## src/rtl/ppi_pkg.sv

```systemverilog
// rtl/ppi_pkg.sv - shared widths and receiver state type for the PPI receive path
package ppi_pkg;

    localparam int PPI_W = 16;
    localparam int CHK_W = 16;

    typedef enum logic {
        IDLE = 1'b0,
        RECV = 1'b1
    } rx_state_e;

endpackage

```

## src/rtl/ppi_rx_if.sv

```systemverilog
// rtl/ppi_rx_if.sv - buffered word stream leaving the PPI receiver (valid/ready with last marker)
interface ppi_rx_if;

    logic [ppi_pkg::PPI_W-1:0] out_data;
    logic                      out_valid;
    logic                      out_last;
    logic                      out_ready;

    modport master (
        output out_data,
        output out_valid,
        output out_last,
        input  out_ready
    );

    modport slave (
        input  out_data,
        input  out_valid,
        input  out_last,
        output out_ready
    );

endinterface

```

## src/rtl/ppi_rx_fifo.sv

```systemverilog
// rtl/ppi_rx_fifo.sv - first-word-fall-through buffer; a push into a full buffer only lands if a pop frees a slot
module ppi_rx_fifo #(
    parameter int W     = 17,
    parameter int DEPTH = 8
) (
    input  logic         clk,
    input  logic         rst,
    input  logic         push,
    input  logic [W-1:0] wdata,
    input  logic         pop_req,
    output logic [W-1:0] rdata,
    output logic         valid,
    output logic         drop
);

    localparam int AW = $clog2(DEPTH);
    localparam int CW = AW + 1;

    logic [AW-1:0] wr_ptr_q, wr_ptr_d;
    logic [AW-1:0] rd_ptr_q, rd_ptr_d;
    logic [CW-1:0] count_q, count_d;
    logic [W-1:0]  mem [DEPTH];

    logic full;
    logic pop;
    logic wr_en;

    assign valid = (count_q != '0);
    assign full  = (count_q == CW'(DEPTH));
    // An empty buffer never pops, so a same-cycle push simply appears next cycle.
    assign pop   = pop_req && valid;
    assign wr_en = push && (!full || pop);
    assign drop  = push && full && !pop;
    assign rdata = valid ? mem[rd_ptr_q] : '0;

    always_comb begin
        wr_ptr_d = wr_ptr_q;
        rd_ptr_d = rd_ptr_q;
        count_d  = count_q;
        if (wr_en) begin
            wr_ptr_d = wr_ptr_q + AW'(1);
        end
        if (pop) begin
            rd_ptr_d = rd_ptr_q + AW'(1);
        end
        case ({wr_en, pop})
            2'b10:   count_d = count_q + CW'(1);
            2'b01:   count_d = count_q - CW'(1);
            default: count_d = count_q;
        endcase
    end

    always_ff @(posedge clk or posedge rst) begin
        if (rst) begin
            wr_ptr_q <= '0;
            rd_ptr_q <= '0;
            count_q  <= '0;
        end else begin
            wr_ptr_q <= wr_ptr_d;
            rd_ptr_q <= rd_ptr_d;
            count_q  <= count_d;
        end
    end

    always_ff @(posedge clk) begin
        if (wr_en) begin
            mem[wr_ptr_q] <= wdata;
        end
    end

endmodule

```

## src/rtl/ppi_rx.sv

```systemverilog
// rtl/ppi_rx.sv - PPI frame receiver feeding a buffered word stream
// Optional trailing checksum word per frame is enabled by defining PPI_RX_CHECKSUM_EN.
module ppi_rx
    import ppi_pkg::*;
#(
    parameter int FRAME_LEN  = 16,
    parameter int FIFO_DEPTH = 8
) (
    input  logic             clk,
    input  logic             rst,
    input  logic             ppi_FS,
    input  logic [PPI_W-1:0] ppi_data,
    input  logic             err_clr,
    ppi_rx_if.master         out,
    output logic             frame_done,
    output logic             frame_err,
    output logic             overflow,
    output logic             chk_err
);

    localparam int CW = $clog2(FRAME_LEN + 1);
`ifdef PPI_RX_CHECKSUM_EN
    localparam int LAST_IDX = FRAME_LEN;
`else
    localparam int LAST_IDX = FRAME_LEN - 1;
`endif

    rx_state_e      state_q, state_d;
    logic [CW-1:0]  cnt_q, cnt_d;
    logic           frame_done_q, frame_done_d;
    logic           frame_err_q, frame_err_d;
    logic           overflow_q, overflow_d;

    logic           capture;
    logic           restart;
    logic [CW-1:0]  word_idx;
    logic           is_final;
    logic           push;
    logic           is_last;
    logic           drop;
    logic [PPI_W:0] fifo_rdata;

    always_comb begin
        state_d  = state_q;
        cnt_d    = cnt_q;
        capture  = 1'b0;
        restart  = 1'b0;
        word_idx = cnt_q;
        // A sync pulse always starts a fresh frame, even in the middle of one.
        if (ppi_FS) begin
            capture  = 1'b1;
            word_idx = '0;
            restart  = (state_q == RECV);
        end else if (state_q == RECV) begin
            capture = 1'b1;
        end
        is_final = capture && (word_idx == CW'(LAST_IDX));
        push     = capture && (word_idx < CW'(FRAME_LEN));
        is_last  = push && (word_idx == CW'(FRAME_LEN - 1));
        if (capture) begin
            if (is_final) begin
                state_d = IDLE;
                cnt_d   = '0;
            end else begin
                state_d = RECV;
                cnt_d   = word_idx + CW'(1);
            end
        end
        frame_done_d = is_final;
        frame_err_d  = restart ? 1'b1 : (err_clr ? 1'b0 : frame_err_q);
        overflow_d   = drop    ? 1'b1 : (err_clr ? 1'b0 : overflow_q);
    end

    always_ff @(posedge clk or posedge rst) begin
        if (rst) begin
            state_q      <= IDLE;
            cnt_q        <= '0;
            frame_done_q <= 1'b0;
            frame_err_q  <= 1'b0;
            overflow_q   <= 1'b0;
        end else begin
            state_q      <= state_d;
            cnt_q        <= cnt_d;
            frame_done_q <= frame_done_d;
            frame_err_q  <= frame_err_d;
            overflow_q   <= overflow_d;
        end
    end

`ifdef PPI_RX_CHECKSUM_EN
    logic [CHK_W-1:0] sum_q, sum_d;
    logic             chk_err_q, chk_err_d;

    always_comb begin
        sum_d     = sum_q;
        chk_err_d = 1'b0;
        if (capture) begin
            if (word_idx == '0) begin
                sum_d = ppi_data;
            end else if (push) begin
                sum_d = sum_q + ppi_data;
            end else begin
                chk_err_d = (ppi_data != sum_q);
            end
        end
    end

    always_ff @(posedge clk or posedge rst) begin
        if (rst) begin
            sum_q     <= '0;
            chk_err_q <= 1'b0;
        end else begin
            sum_q     <= sum_d;
            chk_err_q <= chk_err_d;
        end
    end

    assign chk_err = chk_err_q;
`else
    assign chk_err = 1'b0;
`endif

    ppi_rx_fifo #(
        .W     (PPI_W + 1),
        .DEPTH (FIFO_DEPTH)
    ) u_fifo (
        .clk     (clk),
        .rst     (rst),
        .push    (push),
        .wdata   ({is_last, ppi_data}),
        .pop_req (out.out_ready),
        .rdata   (fifo_rdata),
        .valid   (out.out_valid),
        .drop    (drop)
    );

    assign out.out_data = fifo_rdata[PPI_W-1:0];
    assign out.out_last = fifo_rdata[PPI_W];
    assign frame_done   = frame_done_q;
    assign frame_err    = frame_err_q;
    assign overflow     = overflow_q;

endmodule

```

## src/flat_wrapper.sv

```systemverilog
// flat-port wrapper written by rule: the top's interface ports become plain ports
module ppi_rx_flat import ppi_pkg::*;
#(
    parameter int FRAME_LEN  = 16,
    parameter int FIFO_DEPTH = 8
)
  (clk, rst, ppi_FS, ppi_data, err_clr, frame_done, frame_err, overflow, chk_err, out_out_data, out_out_valid, out_out_last, out_out_ready);
  ppi_rx_if out_i ();
  input  logic clk;
  input  logic rst;
  input  logic ppi_FS;
  input  logic [PPI_W-1:0] ppi_data;
  input  logic err_clr;
  output logic frame_done;
  output logic frame_err;
  output logic overflow;
  output logic chk_err;
  output wire logic [$bits(out_i.out_data)-1:0] out_out_data;
  output wire logic [$bits(out_i.out_valid)-1:0] out_out_valid;
  output wire logic [$bits(out_i.out_last)-1:0] out_out_last;
  input wire logic [$bits(out_i.out_ready)-1:0] out_out_ready;
  assign out_out_data = out_i.out_data;
  assign out_out_valid = out_i.out_valid;
  assign out_out_last = out_i.out_last;
  assign out_i.out_ready = out_out_ready;
  ppi_rx #(.FRAME_LEN(FRAME_LEN), .FIFO_DEPTH(FIFO_DEPTH)) u_core (.clk(clk), .rst(rst), .ppi_FS(ppi_FS), .ppi_data(ppi_data), .err_clr(err_clr), .out(out_i), .frame_done(frame_done), .frame_err(frame_err), .overflow(overflow), .chk_err(chk_err));
endmodule
```

## config.mk

```make
export PLATFORM = asap7
export DESIGN_NAME = ppi_rx_flat
export DESIGN_NICKNAME = d
export VERILOG_FILES = /design/src/rtl/ppi_pkg.sv /design/src/rtl/ppi_rx_if.sv /design/src/rtl/ppi_rx_fifo.sv /design/src/rtl/ppi_rx.sv /design/src/flat_wrapper.sv
export SDC_FILE = /design/constraint.sdc
export NUM_CORES = 1
export LEC_CHECK = 0
export BUFFER_PORTS_ARGS = -buffer_cell BUFx2_ASAP7_75t_R
export CAP_MARGIN = 25
export CORE_ASPECT_RATIO = 0.7
export CORE_MARGIN = 1.5
export CORE_UTILIZATION = 35
export CORNER = BC
export DETAILED_ROUTE_END_ITERATION = 16
export HOLD_SLACK_MARGIN = 6.0
export PLACE_DENSITY = 0.61
export SLEW_MARGIN = 20
export SYNTH_ARGS = -nofsm -noshare
export SYNTH_HDL_FRONTEND = slang
export SYNTH_SLANG_ARGS = --single-unit
```

## constraint.sdc

```tcl
# times in ps, capacitances in fF
create_clock -name clk -period 430 [get_ports clk]
set_input_delay 43 -clock clk [delete_from_list [all_inputs] [get_ports clk]]
set_output_delay 43 -clock clk [all_outputs]
set_load 3 [all_outputs]
```

==> metrics.md, run 1 <==
| Metric | Value |
|---|---|
| Status | `finished clean` |
| Nets | `between 900 and 1000` |
| Die Area | `between 400 and 500 µm²` |
| Pwr Density | `just under 30000 nW/µm²` |
| Main synth FF type | `DFFHQNx1` |
| Vias in the first global route | `just over 7000` |
| Most common cell after layout, fill and taps aside | `INVx1` |
| Nature of the critical path endpoint | `output port` |
| Leak | `between 70 and 80 nW` |
| Worst path bufs/invs | `3` |
| Worst reg2reg path endpoint | `u_core.u_fifo.mem[6][13]` |
| Root Driver | `BUFx8` |
| Final Setup Violations | `0` |
| WP data arrival | `~340 ps` |
| Max-slew headroom | `14.8%` |
| Synth Cell Area | `between 100 and 150 µm²` |
| Cell taking the most area after synthesis | `DFFHQNx1` |
| Commonest cells after routing, fill and taps aside | `INVx1, DFFHQNx1, AND4x1` |
| Pin count of the biggest net entering global routing | `140` |
| Area growth syn-to-layout | `5.60%` |
| CTS Buffer Depth | `2` |
| Worst endpoint required time | `387 ps` |
| TritonCTS Sinks | `155` |
| Top cell type's share of synthesized area | `around 34%` |
| Min Tclk post-route | `~380 ps` |
| GP Congestion | `approximately 0.54` |
| Die width | `24.8 µm` |
| Max FO, Critical Path | `37` |
| Startpoint Class | `flip-flop` |
| Post-DRT Antenna Nets | `0` |
| DIE HEIGHT | `between 15 and 20 µm` |
| CORE AREA | `~330 µm²` |
| DR iter-0 viols | `265` |
| Cell count after synthesis | `~940` |
| Clock latency on the worst-skew pair | `between 50 and 60 ps` |
| Kind of critical path | `reg -> out` |
| Buffers on Ports | `41` |
| Clock slew at reported path FFs | `10 ps` |
| Max Clk Rate | `roughly 2600 MHz` |
| Max cap viols | `0` |
| CTS tree | `built` |
| Share of layout cells above drive strength 1 | `26.1%` |
| Fillers | `1517` |
| Sequential share of the synthesized area | `roughly two fifths` |
| Least-Margin Pin Slew | `between 200 and 300 ps` |
| Final Hold Viols | `0` |
| Row cnt | `56` |
| CTS buffer count | `17` |
| Reg2reg setup slack | `149 ps` |
| DRC errors left | `0` |
| Via count | `8508` |
| IO Pins | `43` |
| Reg2Reg Launch Point | `u_core.u_fifo.count_q[0]` |
| Initial core utilization | `a little over a third` |
| Crit path max-delay family | `buffers and inverters` |
| Async set-or-reset flop fraction in the synthesized netlist | `12.3%` |
| Post-DP HPWL | `1580 µm` |
| Global Route Usage Sum | `about 7.3%` |
| # H-tree levels | `4` |
| Crit-path cells | `BUFx3 > INVx1 > OA211x2 > OR3x1 > AND3x1 > BUFx2` |
| Register area | `about 47 µm²` |
| Slowest CP cell | `INVx1` |
| RSZ-0062 raised after global routing | `false` |
| Multi-input gate area | `53.8 µm²` |
| TNS Setup | `0 ps` |
| Mean Syn Cell Area | `between 0.1 and 0.15 µm²` |
| Max stage delay on crit path | `~77 ps` |
| Detailed-route wire length per cell | `2.68 µm` |
| Routed via count divided by cell count | `approximately 8.1` |
| Reg2reg path depth | `5` |
| Clock Skew | `between 4 and 5 ps` |
| VDD IR max | `9180 µV` |
| Seq cells post-synth | `roughly 160` |
| First drt pass iteration count | `4` |
| First-pass GRT wire length | `4140 µm` |
| Period utilisation layout | `between 80% and 90%` |
| YS warnings | `1` |
| Total global routing overflow | `0` |
| Synth unique cells | `36` |
| Post-Route WL | `around 2800 µm` |
| Ant diodes | `0` |
| Slew Limit Fails | `0` |
| DP Worst Slack | `about 120 ps` |
| Min-Delay Path Class | `in -> async` |
| Final worst slack | `about 50 ps` |
| Largest cells by area after synthesis | `DFFHQNx1, AND4x1, OA211x2` |
==> state kept, by name, indices dropped and copies added (netlist names) <==
name                    flops
u_core.u_fifo.mem         136
u_core.frame_done           1
u_core.u_fifo.count_q       4
u_core.overflow             1
u_core.cnt_q                5
u_core.state_q              1
u_core.u_fifo.rd_ptr_q      3
u_core.u_fifo.wr_ptr_q      3
u_core.frame_err            1
==> power breakdown <==
| part | switching (mW) | leakage [nW] | total (mW) | internal, mW |
|---|---|---|---|---|
| Sequential | 0.153 | 23.1 | 1.16 | 1.01 |
| Clock | 0.242 | 7.70 | 0.749 | 0.508 |
| Combinational | 0.791 | 43.4 | 1.64 | 0.847 |
==> layer usage <==
metal / track usage [%] / routed length (µm)
M2: 18.5 / 1200
M3: 12.3 / 1200
M4: 2.97 / 310
M5: 2.36 / 92
M6: 0 / 0
M7: 0 / 0
==> through the flow <==
stage / std cells / total power, mW / area (µm²) / utilization [%] / hold WS (ps)
3_5_place_dp: 1012 / 2.79 / 115 / 35.0 / 35.0
4_1_cts: 1047 / 3.53 / 123 / 37.4 / 7.60
3_3_place_gp: 1012 / 2.78 / 115 / 35.0 / 34.7
2_1_floorplan: 956 / 2.61 / 117 / - / 34.0
5_1_grt: 1047 / 3.65 / 123 / 37.4 / 7.94
6_report: 1047 / 3.55 / 123 / 37.4 / 11.7
==> worst register-to-register path, stage by stage (launching register included) <==
cell and delay [ps]:
DFFASRHQNx1 53, INVx2 17, OR4x2 67, BUFx6f 37, AND4x1 85, AOI21x1 10
==> cell usage after synthesis, types with 13 or more instances <==
| cell | instances |
|---|---|
| AND4x1 | 104 |
| INVx1 | 146 |
| AO21x1 | 59 |
| DFFASRHQNx1 | 19 |
| OR3x1 | 39 |
| NAND2x1 | 70 |
| OR4x1 | 38 |
| OA211x2 | 71 |
| DFFHQNx1 | 136 |
| OA21x2 | 39 |
| BUFx2 | 78 |
| AO21x2 | 33 |
| AND3x1 | 27 |
| BUFx6f | 13 |
==> worst max-delay path by stage <==
stage	from	slack, ps	cells after the start	end
2_1_floorplan	u_core.cnt_q[4]	198	9	u_core.u_fifo.count_q[2]
6_report	u_core.u_fifo.rd_ptr_q[1]	50	6	out_out_data[13]
3_3_place_gp	u_core.u_fifo.rd_ptr_q[1]	116	6	out_out_data[9]
4_1_cts	u_core.u_fifo.rd_ptr_q[1]	54	6	out_out_data[9]
5_1_grt	u_core.u_fifo.rd_ptr_q[1]	35	6	out_out_data[12]
3_5_place_dp	u_core.u_fifo.rd_ptr_q[1]	117	6	out_out_data[9]
==> final cells by class <==
cell class / instances / area share (%)
Clock inverter: 2 / 0.0947
Timing Repair Buffer: 49 / 3.10
Multi-Input combinational cell: 530 / 43.7
Sequential cell: 155 / 38.1
Inverter: 149 / 5.34
Tap cell: 112 / 2.65
Clock buffer: 30 / 6.30
Tie cell: 20 / 0.711
==> what timing repair did <==
action | in CTS | in global routing
hold endpoints to repair | 4 | 0
hold buffers | 3 | 0
setup buffers | 0 | 0
gates resized for setup | 0 | 0
==> logic make-up after synthesis <==
| kind of cell | count (synthesis) | synth area share, % |
|---|---|---|
| and+or+nand+nor | 297 | 24.6 |
| buffers and inverters | 251 | 13.6 |
| AOI/OAI and AO/OA | 223 | 20.1 |
| DFF | 155 | 40.2 |
| xor gates and xnor gates | 9 | 1.24 |
| other | 2 | 0.0750 |
| adders and majority gates | 1 | 0.175 |
Power figures use the tool's default switching activity.
==> run 2, diff against run 1 <==
--- a/config.mk
+++ b/config.mk
@@ -9,11 +9,12 @@
 export CAP_MARGIN = 25
 export CORE_ASPECT_RATIO = 0.7
 export CORE_MARGIN = 1.5
-export CORE_UTILIZATION = 35
+export CORE_UTILIZATION = 40
 export CORNER = BC
 export DETAILED_ROUTE_END_ITERATION = 16
 export HOLD_SLACK_MARGIN = 6.0
-export PLACE_DENSITY = 0.61
+export PLACE_DENSITY = 0.66
+export SKIP_LAST_GASP = 1
 export SLEW_MARGIN = 20
 export SYNTH_ARGS = -nofsm -noshare
 export SYNTH_HDL_FRONTEND = slang
==> metrics.md, run 2 (synthesis gave the netlist of run 1 again) <==
| Metric | Value |
|---|---|
| Status | `finished clean` |
| RSZ-0062 raised after global routing | `false` |
| Fillers | `1408 (-7.2%)` |
| Clock Skew | `4.78 ps (-0.170 ps)` |
| DR iter-0 viols | `247 (-6.8%)` |
| # H-tree levels | `4 (unchanged)` |
| CTS resizes | `0 (unchanged)` |
| Detailed-route wire length per cell | `2.61 µm (-2.7%)` |
| Most common cell after layout, fill and taps aside | `INVx1` |
| Min-Delay Path Class | `in -> async` |
| Buffers on Ports | `41 (unchanged)` |
| Design Area, Final | `122 µm² (-1.1%)` |
| Period utilisation layout | `90.5% (+2.1 points)` |
| Crit-path cells | `BUFx3 > INVx1 > OA211x2 > OR3x1 > AND3x1 > BUFx2` |
| Clock latency on the worst-skew pair | `65 ps (+6 ps)` |
| Biggest regs | `u_core.u_fifo.mem: 136 flops, u_core.cnt_q: 5 flops, u_core.u_fifo.count_q: 4 flops` |
| DIE HEIGHT | `17.3 µm (-5.4%)` |
| Slowest CP cell | `INVx1` |
| Row cnt | `52 (-7.1%)` |
| Pin count of the biggest net entering global routing | `91 (-35%)` |
| First-pass GRT wire length | `4080 µm (-1.4%)` |
| Inst Count DP | `1007 (-0.49%)` |
| Pwr Density | `27700 nW/µm² (-3.8%)` |
| Finished Layout Cells | `1048 (+0.096%)` |
| Startpoint Class | `flip-flop` |
| Initial core utilization | `40.8% (+5.4 points)` |
| Max cap viols | `0 (unchanged)` |
| Post-DP HPWL | `1580 µm (+0.47%)` |
| DRC errors left | `0 (unchanged)` |
| Least-Margin Pin Slew | `276 ps (+3.09 ps)` |
| Routed via count divided by cell count | `8.16 (+0.42%)` |
| Post-Route WL | `2730 µm (-2.6%)` |
| Max Clk Rate | `2570 MHz (-2.3%)` |
| Area growth syn-to-layout | `4.46%` |
| VDD IR max | `7180 µV (-22%)` |
| First drt pass iteration count | `4 (unchanged)` |
| Die width | `23.4 µm (-5.7%)` |
| Max-slew headroom | `13.8% (-0.96 points)` |
| CTS tree | `built` |
| Nature of the critical path endpoint | `output port` |
| Root Driver | `BUFx4` |
| Area post-placement | `115 µm² (about the same)` |
| Vias in the first global route | `7204 (+1.0%)` |
| Total global routing overflow | `0 (unchanged)` |
| Clock slew at reported path FFs | `14 ps (+4 ps)` |
| Global Route Usage Sum | `7.97% (+0.66 points)` |
| CTS buffer count | `17 (unchanged)` |
| Post-DRT Antenna Nets | `0 (unchanged)` |
| Max FO, Critical Path | `37 (unchanged)` |
| Max reg flops | `136 (unchanged)` |
| WP data arrival | `346 ps (+9 ps)` |
| Ant diodes | `0 (unchanged)` |
| Final Hold Viols | `0 (unchanged)` |
| DP Worst Slack | `116 ps (-1.03 ps)` |
| Kind of critical path | `reg -> out` |
| Final worst slack | `40.9 ps (-9.11 ps)` |
| CTS Buffer Depth | `2 (unchanged)` |
| GP Congestion | `0.545 (+1.7%)` |
| Min Tclk post-route | `389 ps (+9.11 ps)` |
| Worst endpoint required time | `387 ps (about the same)` |
| TNS Setup | `0 ps (unchanged)` |
| Final Setup Violations | `0 (unchanged)` |
| Leak | `72.6 nW (-2.2%)` |
| TritonCTS Sinks | `155 (unchanged)` |
| CORE AREA | `286 µm² (-13%)` |
| Die Area | `404 µm² (-11%)` |
| Max stage delay on crit path | `76 ps (-2 ps)` |
| IO Pins | `43 (unchanged)` |
| Via count | `8552 (+0.52%)` |
| Commonest cells after routing, fill and taps aside | `INVx1, DFFHQNx1, AND4x1` |
| Slew Limit Fails | `0 (unchanged)` |
| Largest Register | `u_core.u_fifo.mem` |
| Share of layout cells above drive strength 1 | `26.9% (+0.81 points)` |
| Nets | `953 (+0.95%)` |
## run 2: changes by cell type in the layout (fill, tap and decap cells not counted), moves of 2 or more
cell	change
BUFx10	+16
BUFx16f	-16
BUFx3	+4
BUFx12	-3
BUFx2	+3
INVx3	+3
INVx5	+3
BUFx4f	-2
## run 2: power breakdown
part / switching (mW) / internal [mW] / total [mW]
Clock: 0.239 / 0.351 / 0.590
Sequential: 0.165 / 1.01 / 1.17
Combinational: 0.780 / 0.837 / 1.62
## run 2: repair_timing
item | CTS | global route
setup buffers | 0 | 0
hold buffers | 5 | 4
endpoints found under the hold margin | 7 | 8
## run 2: critical path: cells and delay by family (launching register included)
kind	cells	cell delay, ps
compound gates	1	62
buf+inv	3	130
flops	1	40
simple gates	2	38
## run 2: layout make-up
class | instances | area [µm²] | area share [%]
Timing Repair Buffer | 58 | 4.46 | 3.66
Multi-Input combinational cell | 530 | 53.8 | 44.2
Clock inverter | 9 | 1.04 | 0.850
Sequential cell | 155 | 46.9 | 38.5
Inverter | 149 | 6.58 | 5.40
Tap cell | 104 | 3.03 | 2.49
Clock buffer | 23 | 5.10 | 4.19
Tie cell | 20 | 0.875 | 0.718
## run 2: stage by stage
stage / utilization, % / hold slack [ps] / power (mW)
after CTS: 42.5 / 6.01 / 3.36
final: 42.6 / 6.24 / 3.38
after floorplan: - / 34.0 / 2.61
after detailed placement: 40.2 / 34.9 / 2.78
after global placement: 40.2 / 34.7 / 2.77
after global routing: 42.6 / 6.11 / 3.47
## run 2: worst paths after layout
check | slack, ps | cells past startpoint | startpoint | end
min in group clk | 8 | 3 | ppi_data[6] | u_core.u_fifo.mem[2][6]
max in group asynchronous | 397 | 2 | rst | u_core.cnt_q[0]
max reg2reg | 155 | 3 | u_core.state_q | u_core.u_fifo.mem[3][12]
min reg2reg | 35 | 1 | u_core.u_fifo.mem[7][16] | u_core.u_fifo.mem[7][16]
min | 6 | 2 | rst | u_core.u_fifo.count_q[0]
max | 41 | 6 | u_core.u_fifo.rd_ptr_q[1] | out_out_data[7]
## run 2: routing by layer
layer / GRT usage [%] / vias up / routed length, µm
M1: - / 3219 / -
M2: 20.1 / 4684 / 1140
M3: 13.7 / 591 / 1190
M4: 3.33 / 58 / 335
M5: 2.07 / 0 / 64
M6: 0 / 0 / 0
M7: 0 / - / 0
==> run 3, diff against run 2 <==
--- a/config.mk
+++ b/config.mk
@@ -7,13 +7,16 @@
 export LEC_CHECK = 0
 export BUFFER_PORTS_ARGS = -buffer_cell BUFx2_ASAP7_75t_R
 export CAP_MARGIN = 25
+export CELL_PAD_IN_SITES_DETAIL_PLACEMENT = 1
+export CELL_PAD_IN_SITES_GLOBAL_PLACEMENT = 1
 export CORE_ASPECT_RATIO = 0.7
 export CORE_MARGIN = 1.5
 export CORE_UTILIZATION = 40
 export CORNER = BC
+export CTS_BUF_LIST = BUFx8_ASAP7_75t_R
 export DETAILED_ROUTE_END_ITERATION = 16
 export HOLD_SLACK_MARGIN = 6.0
-export PLACE_DENSITY = 0.66
+export PLACE_DENSITY = 0.77
 export SKIP_LAST_GASP = 1
 export SLEW_MARGIN = 20
 export SYNTH_ARGS = -nofsm -noshare
==> metrics.md, run 3 (synthesis gave the netlist of run 1 again) <==
| Metric | Value |
|---|---|
| Fillers | `1800 (+28%)` |
| Switch Pwr | `1.15 mW (-2.4%)` |
| TNS Setup | `0 ps (unchanged)` |
| Vias in the first global route | `7650 (+6.2%)` |
| Hold Crit Start | `err_clr` |
| Register area | `46.9 µm² (unchanged)` |
| Worst reg2reg path endpoint | `u_core.u_fifo.count_q[2]` |
| Final Hold Viols | `0 (unchanged)` |
| TritonCTS Sinks | `155 (unchanged)` |
| Stages on worst setup path | `4 (-2)` |
| Number of cells on the worst hold path | `3` |
| RSZ-0062 raised after global routing | `false` |
| Nature of the critical path endpoint | `output port` |
| Commonest cells after routing, fill and taps aside | `INVx1, DFFHQNx1, AND4x1` |
| Crit path max-delay family | `buffers and inverters` |
| Most common cell after layout, fill and taps aside | `INVx1` |
| Clock power frac | `13.5% (-4.0 points)` |
| Max-slew headroom | `44.8% (+31 points)` |
| Die Area | `404 µm² (unchanged)` |
| Max reg flops | `136 (unchanged)` |
| Max FO, Critical Path | `18 (-51%)` |
| Max cap viols | `0 (unchanged)` |
| Slowest CP cell | `DFFASRHQNx1` |
| Final Setup Violations | `0 (unchanged)` |
| CTS tree | `built` |
| VDD IR max | `6170 µV (-14%)` |
| # H-tree levels | `4 (unchanged)` |
| CTS resizes | `0 (unchanged)` |
| Reg2reg path depth | `6 (+3)` |
| Worst path bufs/invs | `2 (-1)` |
| Routed via count divided by cell count | `8.18 (+0.20%)` |
| Comb pwr share | `49.7% (+1.9 points)` |
| Clock latency on the worst-skew pair | `49 ps (-16 ps)` |
| WHS Endpoint | `u_core.overflow` |
| Status | `finished clean` |
| Inst Count DP | `1007 (unchanged)` |
| Min-Delay Path Class | `in -> reg` |
| CTS Buffer Depth | `2 (unchanged)` |
| Clock slew at reported path FFs | `15 ps (+2 ps)` |
| Post-Route WL | `2800 µm (+2.6%)` |
| Net Sw Frac | `36.0% (+0.95 points)` |
| GP Congestion | `0.534 (-2.0%)` |
| Pwr Density | `26900 nW/µm² (-3.1%)` |
| Min Tclk post-route | `350 ps (-38.7 ps)` |
| Largest Register | `u_core.u_fifo.mem` |
| Finished Layout Cells | `1040 (-0.76%)` |
| Worst endpoint required time | `387 ps (about the same)` |
| Internal | `2.06 mW (-6.4%)` |
| Max Clk Rate | `2850 MHz (+11%)` |
| Initial core utilization | `40.8% (unchanged)` |
| Total global routing overflow | `0 (unchanged)` |
| Reg2Reg Launch Point | `u_core.state_q` |
| Share of layout cells above drive strength 1 | `26.0% (-0.95 points)` |
| Post-DP HPWL | `1630 µm (+3.1%)` |
| DIE HEIGHT | `17.3 µm (unchanged)` |
| Buffers on Ports | `41 (unchanged)` |
| Max stage delay on crit path | `93 ps (+17 ps)` |
| Biggest regs | `u_core.u_fifo.mem: 136 flops, u_core.cnt_q: 5 flops, u_core.u_fifo.count_q: 4 flops` |
| DR iter-0 viols | `375 (+52%)` |
| Ant diodes | `0 (unchanged)` |
| Kind of critical path | `reg -> out` |
| Die width | `23.4 µm (unchanged)` |
| First-pass GRT wire length | `4230 µm (+3.7%)` |
| WP data arrival | `307 ps (-39 ps)` |
| Nets | `945 (-0.84%)` |
| Period utilisation layout | `81.5% (-9.0 points)` |
| Seq pwr share | `36.9% (+2.2 points)` |
| Hold Slack | `10.4 ps (+4.13 ps)` |
| Pin count of the biggest net entering global routing | `62 (-32%)` |
| Least-Margin Pin Slew | `177 ps (-99.1 ps)` |
| Startpoint Class | `flip-flop` |
| Slew Limit Fails | `0 (unchanged)` |
| Crit-path cells | `INVx1 > OR3x1 > AND3x1 > BUFx2` |
| IO Pins | `43 (unchanged)` |
| Row cnt | `52 (unchanged)` |
| Reg2reg setup slack | `149 ps (-6 ps)` |
| Leak | `70.2 nW (-3.3%)` |
| DRC errors left | `0 (unchanged)` |
| Post-DRT Antenna Nets | `0 (unchanged)` |
| Via count | `8504 (-0.56%)` |
| Global Route Usage Sum | `8.20% (+0.23 points)` |
| Area growth syn-to-layout | `2.45%` |
| Clock Skew | `4.97 ps (+0.190 ps)` |
| CORE AREA | `286 µm² (unchanged)` |
| Multi-input gate area | `53.8 µm² (unchanged)` |
| CTS buffer count | `17 (unchanged)` |
| Root Driver | `BUFx8` |
| Detailed-route wire length per cell | `2.70 µm (+3.4%)` |
| First drt pass iteration count | `4 (unchanged)` |
| Post-CTS Setup Inserts | `0 (unchanged)` |
| Hold_buf cts | `1 (-4)` |
[run 3: changes by cell type in the layout (fill, tap and decap cells not counted), sizes merged]
cell / change
INV: +3
CKINVDC: -1
BUF: -10
[run 3: worst min-delay path, stage by stage]
cell and delay [ps]:
BUFx2 10, BUFx2 14, OAI22x1 6
[run 3: metal layers]
layer	wire, µm	global-route usage, %	vias to the layer above
M7	0	0	-
M6	0	0	0
M5	51	1.58	0
M4	278	2.56	50
M3	1310	15.7	512
M2	1170	20.2	4739
M1	-	-	3203
[run 3: final cells by class]
| cell class | count | share of cell area [%] |
|---|---|---|
| Clock buffer | 21 | 3.08 |
| Inverter | 149 | 5.51 |
| Timing Repair Buffer | 50 | 3.30 |
| Clock inverter | 11 | 0.537 |
| Tap cell | 104 | 2.54 |
| Sequential cell | 155 | 39.2 |
| Multi-Input combinational cell | 530 | 45.1 |
| Tie cell | 20 | 0.732 |
[run 3: power by group through the flow]
stage | sequential, mW | combinational [mW] | clock [mW]
2_1_floorplan | 1.15 | 1.45 | 0
3_3_place_gp | 1.20 | 1.57 | 0
3_5_place_dp | 1.20 | 1.58 | 0
4_1_cts | 1.18 | 1.59 | 0.433
5_1_grt | 1.20 | 1.66 | 0.450
6_report | 1.18 | 1.59 | 0.432
[run 3: worst max path at each step]
stage / start / end
global route: u_core.u_fifo.rd_ptr_q[2] / out_out_data[13]
finish: u_core.u_fifo.rd_ptr_q[2] / out_out_data[4]
detailed placement: u_core.u_fifo.rd_ptr_q[2] / out_out_data[15]
global placement: u_core.u_fifo.rd_ptr_q[2] / out_out_data[15]
floorplan: u_core.cnt_q[4] / u_core.u_fifo.count_q[2]
CTS: u_core.u_fifo.rd_ptr_q[2] / out_out_data[15]
[run 3: per-stage QoR]
step           instance area [µm²]  setup slack [ps]  power (mW)  utilization (%)
5_1_grt                        119              75.8        3.31             41.8
3_5_place_dp                   115               139        2.79             40.3
4_1_cts                        119              85.7        3.21             41.8
6_report                       119              79.7        3.21             41.8
3_3_place_gp                   115               143        2.77             40.3
2_1_floorplan                  117               198        2.61                -
